File: src/rtl/mem_stage_ctrl.sv
// MEM stage: data-memory req/ack sequencer, branch/jump redirect and MEM/WB register; WB valid
// 1 cycle after an ALU op, >=3 cycles after a memop; stall holds upstream while an access is open.
module mem_stage_ctrl #(
    parameter int MAX_WAIT = 15
) (
    input  logic        clk,
    input  logic        rst,
    input  logic [31:0] MEM_pc_plus4,
    input  logic [31:0] MEM_npc,
    input  logic [31:0] MEM_busB,
    input  logic [4:0]  MEM_Rw,
    input  logic [31:0] MEM_ALUresult,
    input  logic        MEM_zero,
    input  logic        MEM_MemtoReg,
    input  logic        MEM_MemWrite,
    input  logic        MEM_RegWrite,
    input  logic        MEM_Branch,
    input  logic        MEM_nBranch,
    input  logic        MEM_BGEZ,
    input  logic        MEM_BGTZ,
    input  logic        MEM_BLEZ,
    input  logic        MEM_BLTZ,
    input  logic        MEM_lb,
    input  logic        MEM_lbu,
    input  logic        MEM_sb,
    input  logic        MEM_jal,
    input  logic        MEM_jmp,
    output logic        dm_req,
    output logic        dm_we,
    output logic [31:0] dm_addr,
    output logic [3:0]  dm_be,
    output logic [31:0] dm_wdata,
    input  logic [31:0] dm_rdata,
    input  logic        dm_ack,
    output logic        stall,
    output logic        redirect,
    output logic [31:0] redirect_pc,
    output logic        bus_err,
    output logic        WB_RegWrite,
    output logic [4:0]  WB_Rw,
    output logic [31:0] WB_wdata
);

    localparam int CW = $clog2(MAX_WAIT + 1);

    typedef enum logic [1:0] {S_IDLE, S_WAIT, S_DONE} state_t;

    state_t          state, state_nxt;
    logic [CW-1:0]   cnt;
    logic            aborted;
    logic [1:0]      lane;
    logic [31:0]     rdata_q;
    logic            memop;
    logic            timeout;
    logic            taken;
    logic            sgn, is_zero;
    logic [7:0]      ld_byte;
    logic [31:0]     load_data;
    logic [31:0]     wb_data;

    assign memop   = MEM_MemtoReg | MEM_MemWrite;
    // Ack wins over timeout when both land in the last allowed wait cycle
    assign timeout = (state == S_WAIT) && !dm_ack && (cnt == CW'(MAX_WAIT - 1));

    always_comb begin
        state_nxt = state;
        stall     = 1'b0;
        dm_req    = 1'b0;
        case (state)
            S_IDLE: begin
                if (memop) begin
                    stall     = 1'b1;
                    state_nxt = S_WAIT;
                end
            end
            S_WAIT: begin
                stall  = 1'b1;
                dm_req = 1'b1;
                if (dm_ack || timeout) state_nxt = S_DONE;
            end
            S_DONE:  state_nxt = S_IDLE;
            default: state_nxt = S_IDLE;
        endcase
    end

    assign sgn     = MEM_ALUresult[31];
    assign is_zero = (MEM_ALUresult == 32'd0);
    assign taken   = (MEM_Branch & MEM_zero) | (MEM_nBranch & ~MEM_zero)
                   | (MEM_BGEZ & ~sgn) | (MEM_BGTZ & ~sgn & ~is_zero)
                   | (MEM_BLEZ & (sgn | is_zero)) | (MEM_BLTZ & sgn)
                   | MEM_jmp | MEM_jal;
    assign redirect    = taken & ~stall;
    assign redirect_pc = MEM_npc;

    assign ld_byte   = rdata_q[{lane, 3'b000} +: 8];
    assign load_data = MEM_lb  ? {{24{ld_byte[7]}}, ld_byte} :
                       MEM_lbu ? {24'd0, ld_byte} : rdata_q;
    assign wb_data   = MEM_jal      ? MEM_pc_plus4 :
                       MEM_MemtoReg ? load_data    : MEM_ALUresult;

    always_ff @(posedge clk) begin
        if (rst) begin
            state       <= S_IDLE;
            cnt         <= '0;
            aborted     <= 1'b0;
            lane        <= 2'd0;
            rdata_q     <= 32'd0;
            dm_we       <= 1'b0;
            dm_addr     <= 32'd0;
            dm_be       <= 4'd0;
            dm_wdata    <= 32'd0;
            bus_err     <= 1'b0;
            WB_RegWrite <= 1'b0;
            WB_Rw       <= 5'd0;
            WB_wdata    <= 32'd0;
        end else begin
            state <= state_nxt;
            case (state)
                S_IDLE: begin
                    if (memop) begin
                        cnt         <= '0;
                        aborted     <= 1'b0;
                        lane        <= MEM_ALUresult[1:0];
                        dm_addr     <= {MEM_ALUresult[31:2], 2'b00};
                        dm_we       <= MEM_MemWrite;
                        dm_be       <= (MEM_MemWrite && MEM_sb) ? (4'b0001 << MEM_ALUresult[1:0]) : 4'b1111;
                        dm_wdata    <= (MEM_MemWrite && MEM_sb) ? {4{MEM_busB[7:0]}} : MEM_busB;
                        WB_RegWrite <= 1'b0;
                    end else begin
                        WB_RegWrite <= MEM_RegWrite;
                        WB_Rw       <= MEM_Rw;
                        WB_wdata    <= wb_data;
                    end
                end
                S_WAIT: begin
                    if (cnt != CW'(MAX_WAIT)) cnt <= cnt + CW'(1);
                    if (dm_ack) begin
                        rdata_q <= dm_rdata;
                    end else if (timeout) begin
                        bus_err <= 1'b1;
                        aborted <= 1'b1;
                    end
                end
                S_DONE: begin
                    // EX/MEM is still frozen on the memop here, so MEM_* describe it
                    WB_RegWrite <= MEM_RegWrite & ~aborted;
                    WB_Rw       <= MEM_Rw;
                    WB_wdata    <= wb_data;
                end
                default: ;
            endcase
        end
    end

endmodule
File: config.mk
export PLATFORM = asap7
export DESIGN_NAME = mem_stage_ctrl
export DESIGN_NICKNAME = d
export VERILOG_FILES = /design/src/rtl/mem_stage_ctrl.sv
export SDC_FILE = /design/constraint.sdc
export NUM_CORES = 1
export LEC_CHECK = 0
export ABC_AREA = 0
export BUFFER_PORTS_ARGS = -buffer_cell BUFx2_ASAP7_75t_R
export CAP_MARGIN = 0
export CORE_MARGIN = 1.2
export CORE_UTILIZATION = 50
export CORNER = BC
export CTS_CLUSTER_DIAMETER = 50
export CTS_CLUSTER_SIZE = 24
export DETAILED_ROUTE_END_ITERATION = 8
export GPL_TIMING_DRIVEN = 0
export PLACE_DENSITY = 0.81
export SLEW_MARGIN = 20
export SYNTH_ARGS = -nofsm -noshare
export SYNTH_HDL_FRONTEND = slang
export SYNTH_SLANG_ARGS = --single-unit
export TNS_END_PERCENT = 5
File: constraint.sdc
# times in ps, capacitances in fF
create_clock -name clk -period 520 [get_ports clk]
set_clock_uncertainty 10 [all_clocks]
set_input_delay 52 -clock clk [delete_from_list [all_inputs] [get_ports clk]]
set_output_delay 52 -clock clk [all_outputs]
set_load 2 [all_outputs]
==> results of run 1 <==
-- cell usage in the layout (no fill, tap or decap), types with 3 or more instances in the layout --
cell type | netlist | layout
AND2x2 | 20 | 20
AND3x1 | 10 | 10
AO21x1 | 96 | 96
AO221x1 | 31 | 31
AO32x1 | 8 | 8
AOI211x1 | 3 | 3
AOI21x1 | 33 | 33
AOI221x1 | 24 | 24
AOI22x1 | 4 | 4
BUFx10 | 0 | 16
BUFx2 | 93 | 448
BUFx24 | 0 | 4
BUFx3 | 12 | 12
BUFx4f | 0 | 3
BUFx6f | 3 | 3
DFFHQNx1 | 147 | 147
INVx1 | 145 | 145
INVx5 | 0 | 4
NAND2x1 | 41 | 41
NOR2x1 | 4 | 4
NOR2x2 | 3 | 3
OA211x2 | 94 | 94
OA21x2 | 55 | 55
OR2x2 | 6 | 6
OR3x1 | 29 | 29
OR4x1 | 7 | 7
OR5x1 | 5 | 5
-- power by group --
group	total (uW)	switching, uW	internal (uW)
sequential	506	22.6	483
combinational	342	167	175
clock	505	195	310
-- state kept, by name (all words and copies together), names as in the netlist --
name and flops:
WB_Rw 5, lane 2, bus_err 1, dm_we 1, dm_addr 30, WB_wdata 32, dm_wdata 32, state 2
dm_be 4, rdata_q 32, cnt 4, WB_RegWrite 1, aborted 1
-- timing repair --
item,CTS,global route
setup buffers,0,0
hold buffers,61,8
endpoints found under the hold margin,60,8
-- tightest hold or removal path, cell delays in order --
cell and delay (ps):
BUFx6f 11, AO21x1 14, AOI21x1 7
-- layer usage --
| layer | share of wire, % | track usage, % | vias up | wire length (um) |
|---|---|---|---|---|
| M1 | - | - | 3802 | - |
| M2 | 34 | 29.1 | 5227 | 1150 |
| M3 | 45 | 25.0 | 889 | 1520 |
| M4 | 13 | 4.26 | 263 | 433 |
| M5 | 8.2 | 6.88 | 2 | 277 |
| M6 | 0 | 0 | 0 | 0 |
| M7 | 0 | 0 | - | 0 |
-- cell type report --
class / count / area [sq um] / share of cell area [%]
Sequential cell: 147 / 42.9 / 29.3
Tie cell: 2 / 0.0875 / 0.0599
Multi-Input combinational cell: 479 / 52.6 / 36.0
Clock buffer: 24 / 5.47 / 3.74
Clock inverter: 8 / 1.06 / 0.728
Buffer: 109 / 8.53 / 5.84
Timing Repair Buffer: 355 / 25.9 / 17.7
Inverter: 147 / 6.46 / 4.42
Tap cell: 108 / 3.15 / 2.16
-- final timing paths --
kind | from | endpoint | slack [ps] | depth (start not counted)
min reg2reg | bus_err | bus_err | 29 | 1
min | MEM_MemtoReg | dm_we | 3 | 3
max | MEM_ALUresult[17] | redirect | 238 | 8
max reg2reg | lane[1] | WB_wdata[18] | 300 | 6
-- cells by family after synthesis --
family	after synthesis
compound gates	351
flops	147
simple gates	127
buf+inv	256
other cells	1
xor+xnor	1
-- through the flow --
stage / hold WS (ps) / cells / cell area [sq um]
final: 3.05 / 1379 / 146
after floorplan: 25.4 / 884 / 111
after detailed placement: 27.7 / 1278 / 135
after global routing: 0.116 / 1379 / 146
after global placement: 26.4 / 1278 / 135
after CTS: 0.0181 / 1371 / 146
==> summary.md, run 1 <==
| Metric | Value |
|---|---|
| Worst path bufs/invs | `3` |
| Count leader, synth | `DFFHQNx1` |
| Dpl hpwl | `2650 um` |
| HP Class | `input port to register` |
| Vias in the first global route | `9,324` |
| N_diodes | `0` |
| Slew Limit Fails | `0` |
| Top FF cell, synth | `DFFHQNx1` |
| Synthesis-to-finish area growth | `32.2%` |
| # rows | `54` |
| Post-synthesis cell area | `about 110 sq um` |
| Gate Count Post-Synth | `883` |
| Total gr overflow | `0` |
| Slew headroom | `between 80% and 90%` |
| Root buf cell | `BUFx4` |
| Synth top area share | `38.8%` |
| Final Cycle Share | `a little over half` |
| F_max | `about 3500 MHz` |
| Area fraction in compound gates after synthesis | `36.9%` |
| Worst setup margin | `238 ps` |
| Critical path required time | `approximately 460 ps` |
| Setup TNS | `0 ps` |
| Seq/Total Area, Yosys | `38.8%` |
| Leak pwr | `0.0839 uW` |
| Clock transition at path regs | `roughly 13 ps` |
| Clock sink count | `147` |
| Cts repair resizes | `0` |
| #FFs+latches synth | `about 150` |
| TritonCTS Buffers | `17` |
| Gpl congestion | `approximately 0.60` |
| Drt initial violations | `between 200 and 300` |
| Critical-path top delay cell | `OR4x1` |
| Dpl ws | `240 ps` |
| Pwr/cell area | `9260 nW/um^2` |
| Die width | `17.3 um` |
| Share of cells above drive strength 1 | `53.6%` |
| WS Path Type | `input port to output port` |
| # setup viols final | `0` |
| GRT Overall Usage | `13.2%` |
| Synth area leaders | `DFFHQNx1, OA211x2, AO21x1` |
| FFs w/ async S/R, synth | `0%` |
| Critical path, cell by cell | `BUFx2 > BUFx2 > OR4x1 > OR4x1 > OR4x1 > AO21x1 > OA211x2 > BUFx2` |
| Setup crit end kind | `output port` |
| Clock latency on the worst-skew pair | `about 63 ps` |
| Simple-Gate Fraction of Synth Area | `10.5%` |
| Drt drc | `0` |
| Port buffer count | `286` |
| CP startpoint kind | `input port` |
| Die footprint | `298 sq um` |
| Arr. time, crit path | `~220 ps` |
| Xor/xnor share of the synthesized area | `less than 1%` |
| Tmin final | `282 ps` |
| Die height | `17.3 um` |
| Boundary Pins | `326` |
| First-pass GRT wire length | `4960 um` |
| Final wirelength | `3380 um` |
| ANT nets after route | `0` |
| Top cells by count, synth | `DFFHQNx1, INVx1, AO21x1` |
| Number of hold violations in the final report | `0` |
| Util after Layout | `67.7%` |
| Via-per-instance ratio | `7.38` |
| Crit-path leading delay family | `simple AND/OR/NAND/NOR gates` |
| CTS tree | `built` |
| Deepest clock path buffer count | `2` |
| Via count | `10,200` |
| Unique masters post-synth | `31` |
| Filler cells | `1,107` |
| Syn Area/Cell | `0.125 sq um` |
| Drt pass-1 iters | `4` |
| Starting Density | `51.2%` |
| Warnings, synthesis | `1` |
| Final Total Pwr | `1350 uW` |
| Maxcap violations | `0` |
| Layout net count | `1,441` |
| Drt wl/cell | `2.45 um` |
| Delay of the slowest cell on the worst path | `32 ps` |
| Unrepaired setup endpoints after global routing | `false` |
| Post-synth top area cell | `DFFHQNx1` |
| Largest net degree at the start of global routing | `17` |
| VDD IR-drop max | `3.43 mV` |
| Max FO, Critical Path | `3` |
| Status | `complete, no violations` |
| Slew @ Worst Pin | `about 53 ps` |
| Core box area | `216 sq um` |
| Largest family of logic cells by synthesized area | `compound AO/OA/AOI/OAI gates` |
| H-tree depth | `4` |
| Adder-cell share of the synthesized area | `0%` |
Power figures use the tool's default switching activity.
==> run 2, diff against run 1 <==
ABC_AREA = 1   (was 0)
PLACE_DENSITY = 0.8   (was 0.81)
clock period = 280 ps   (was 520 ps; I/O delays follow)
==> summary.md, run 2 <==
| Metric | Value |
|---|---|
| Starting Density | `51.5%` |
| Most frequent cells in the layout | `BUFx2, DFFHQNx1, OA21x2` |
| Clock power share | `32.8%` |
| Count leader, synth | `DFFHQNx1` |
| Post-synth top area cell | `DFFHQNx1` |
| TritonCTS Buffers | `17` |
| # setup viols final | `0` |
| Commonest non-fill, non-tap cell in the layout | `BUFx2` |
| Max layer used | `M5` |
| Simple-Gate Fraction of Synth Area | `between 10% and 20%` |
| Util after Layout | `about three quarters` |
| Area fraction in compound gates after synthesis | `34.2%` |
| Slew @ Worst Pin | `71.6 ps` |
| Root buf cell | `BUFx4` |
| Critical path required time | `242 ps` |
| Unique masters post-synth | `33` |
| F_max | `approximately 3700 MHz` |
| Xor/xnor share of the synthesized area | `0%` |
| CP startpoint kind | `register` |
| Vias in the first global route | `11,100` |
| Share of cells above drive strength 1 | `60.5%` |
| Via count | `11,800` |
| Drt wl/cell | `2.19 um` |
| Boundary Pins | `around 330` |
| Clock transition at path regs | `roughly 14 ps` |
| Sw frac | `30.8%` |
| First-pass GRT wire length | `5700 um` |
| Top cells by count, synth | `DFFHQNx1, OA21x2, INVx1` |
| Slew Limit Fails | `0` |
| FFs w/ async S/R, synth | `0%` |
| Dpl hpwl | `approximately 2700 um` |
| Status | `complete, no violations` |
| Total gr overflow | `0` |
| M3 routed WL | `1910 um` |
| Drt drc | `0` |
| Core box area | `approximately 230 sq um` |
| Clock sink count | `147` |
| Regs by FF count | `WB_wdata: 32 flops, dm_wdata: 32 flops, rdata_q: 32 flops` |
| Seq/Total Area, Yosys | `35.7%` |
| Synth top area share | `35.7%` |
| Setup crit end kind | `output port` |
| Pwr/cell area | `15,200 nW/um^2` |
| P_sw | `829 uW` |
| Synth area leaders | `DFFHQNx1, OA21x2, NAND2x1` |
| Gate Count Post-Synth | `990` |
| Gpl congestion | `approximately 0.60` |
| Port buffer count | `around 290` |
| Arr. time, crit path | `234 ps` |
| Syn Area/Cell | `0.121 sq um` |
| VDD IR-drop max | `~5.5 mV` |
| Leak pwr | `0.108 uW` |
| Finished Layout Cells | `1,785` |
| Adder-cell share of the synthesized area | `0%` |
| N_diodes | `0` |
| Pint | `1860 uW` |
| Maxcap violations | `0` |
| Filler cells | `1,122` |
| Placed instance count | `1,392` |
| Die width | `17.9 um` |
| Largest net degree at the start of global routing | `17` |
| Die footprint | `320 sq um` |
| M2 WL | `1280 um` |
| H-tree depth | `4` |
| Comb pwr share | `32.1%` |
| Final wirelength | `a little under 4000 um` |
| Slew headroom | `77.6%` |
| Number of hold violations in the final report | `0` |
| Top FF cell, synth | `DFFHQNx1` |
| Warnings, synthesis | `1` |
| Layout net count | `1,843` |
| Drt pass-1 iters | `4` |
| Tmin final | `~270 ps` |
| HP Class | `input port to register` |
| Deepest clock path buffer count | `2` |
| WS Path Type | `register to output port` |
| Drt initial violations | `189` |
| Die height | `roughly 18 um` |
| # rows | `56` |
| Clock latency on the worst-skew pair | `between 60 and 70 ps` |
| M4 WL post-DR | `476 um` |
| Largest family of logic cells by synthesized area | `compound AO/OA/AOI/OAI gates` |
| Via-per-instance ratio | `6.63` |
| #FFs+latches synth | `147` |
| Max FO, Critical Path | `10` |
| Post-synthesis cell area | `approximately 120 sq um` |
| Final Cycle Share | `a little over nine tenths` |
| CTS tree | `built` |
| GRT Overall Usage | `14.1%` |
| ANT nets after route | `0` |
| Sequential Power Share | `35.1%` |
| Synthesis-to-finish area growth | `47.3%` |
## run 2: changes by cell type after synthesis, moves of 20 or more
cell,change
OA21x2,+90
NOR2x1,+75
NAND2x1,+60
OA211x2,-49
OAI21x1,+49
AOI21x1,+39
AO21x1,-35
AO221x1,-31
OR3x1,-29
AOI221x1,-24
INVx1,-20
## run 2: layout make-up
cell class	count	area (sq um)	area share, %
multi-input cells	609	61.3	34.6
repair buffers	650	47.4	26.8
flip-flops and latches	147	42.9	24.2
plain buffers	104	9.93	5.61
inverters	129	6.12	3.46
clock buffers	22	4.83	2.73
well taps	112	3.27	1.84
clock inverters	10	1.21	0.684
tie cells	2	0.0875	0.0494
## run 2: power groups by stage
stage | Combinational [uW] | Sequential [uW] | Clock, uW
after floorplan | 522 | 960 | 0
after global placement | 708 | 966 | 0
after detailed placement | 712 | 967 | 0
after CTS | 824 | 944 | 880
after global routing | 897 | 947 | 904
final | 865 | 945 | 884
## run 2: routing by layer
layer,vias up,GRT usage [%]
M7,-,0
M6,0,0
M5,0,5.70
M4,226,4.32
M3,997,28.7
M2,6078,30.0
M1,4542,-
## run 2: what timing repair did
action / in CTS / in global routing
gates resized for setup: 2 / 1
endpoints found under the setup margin: 1 / 1
pin swaps: 0 / 0
hold buffers: 286 / 74
hold endpoints to repair: 144 / 43
setup buffers: 0 / 1
## run 2: through the flow
stage,hold slack (ps),power (uW),setup WS [ps],TNS [ps],instance area (sq um)
final,1.10,2690,7.84,0,177
after global routing,0.0201,2750,-0.899,-0.899,177
after CTS,-19.7,2650,0.565,0,171
after detailed placement,27.7,1680,63.0,0,145
after global placement,27.3,1670,64.5,0,145
after floorplan,23.2,1480,87.7,0,120
## run 2: cell families after synthesis
group,after synthesis
buffers and inverters,233
flip-flops,147
AND/OR/NAND/NOR,226
AO/OA/AOI/OAI,383
other,1
## run 2: critical path, stage by stage, from the launching register on
cell and delay (ps):
DFFHQNx1 49, NAND2x2 16, NOR2x2 14, INVx1 18, BUFx4f 24, NAND2x1 16
AOI21x1 12, BUFx2 17
## run 2: worst paths after layout
path	from	end	slack [ps]	depth (start not counted)
worst max-delay path	state[1]	redirect	8	7
worst min-delay path	MEM_ALUresult[1]	dm_be[1]	1	5
worst max register to register	state[1]	dm_addr[12]	60	7
worst min register to register	bus_err	bus_err	28	1
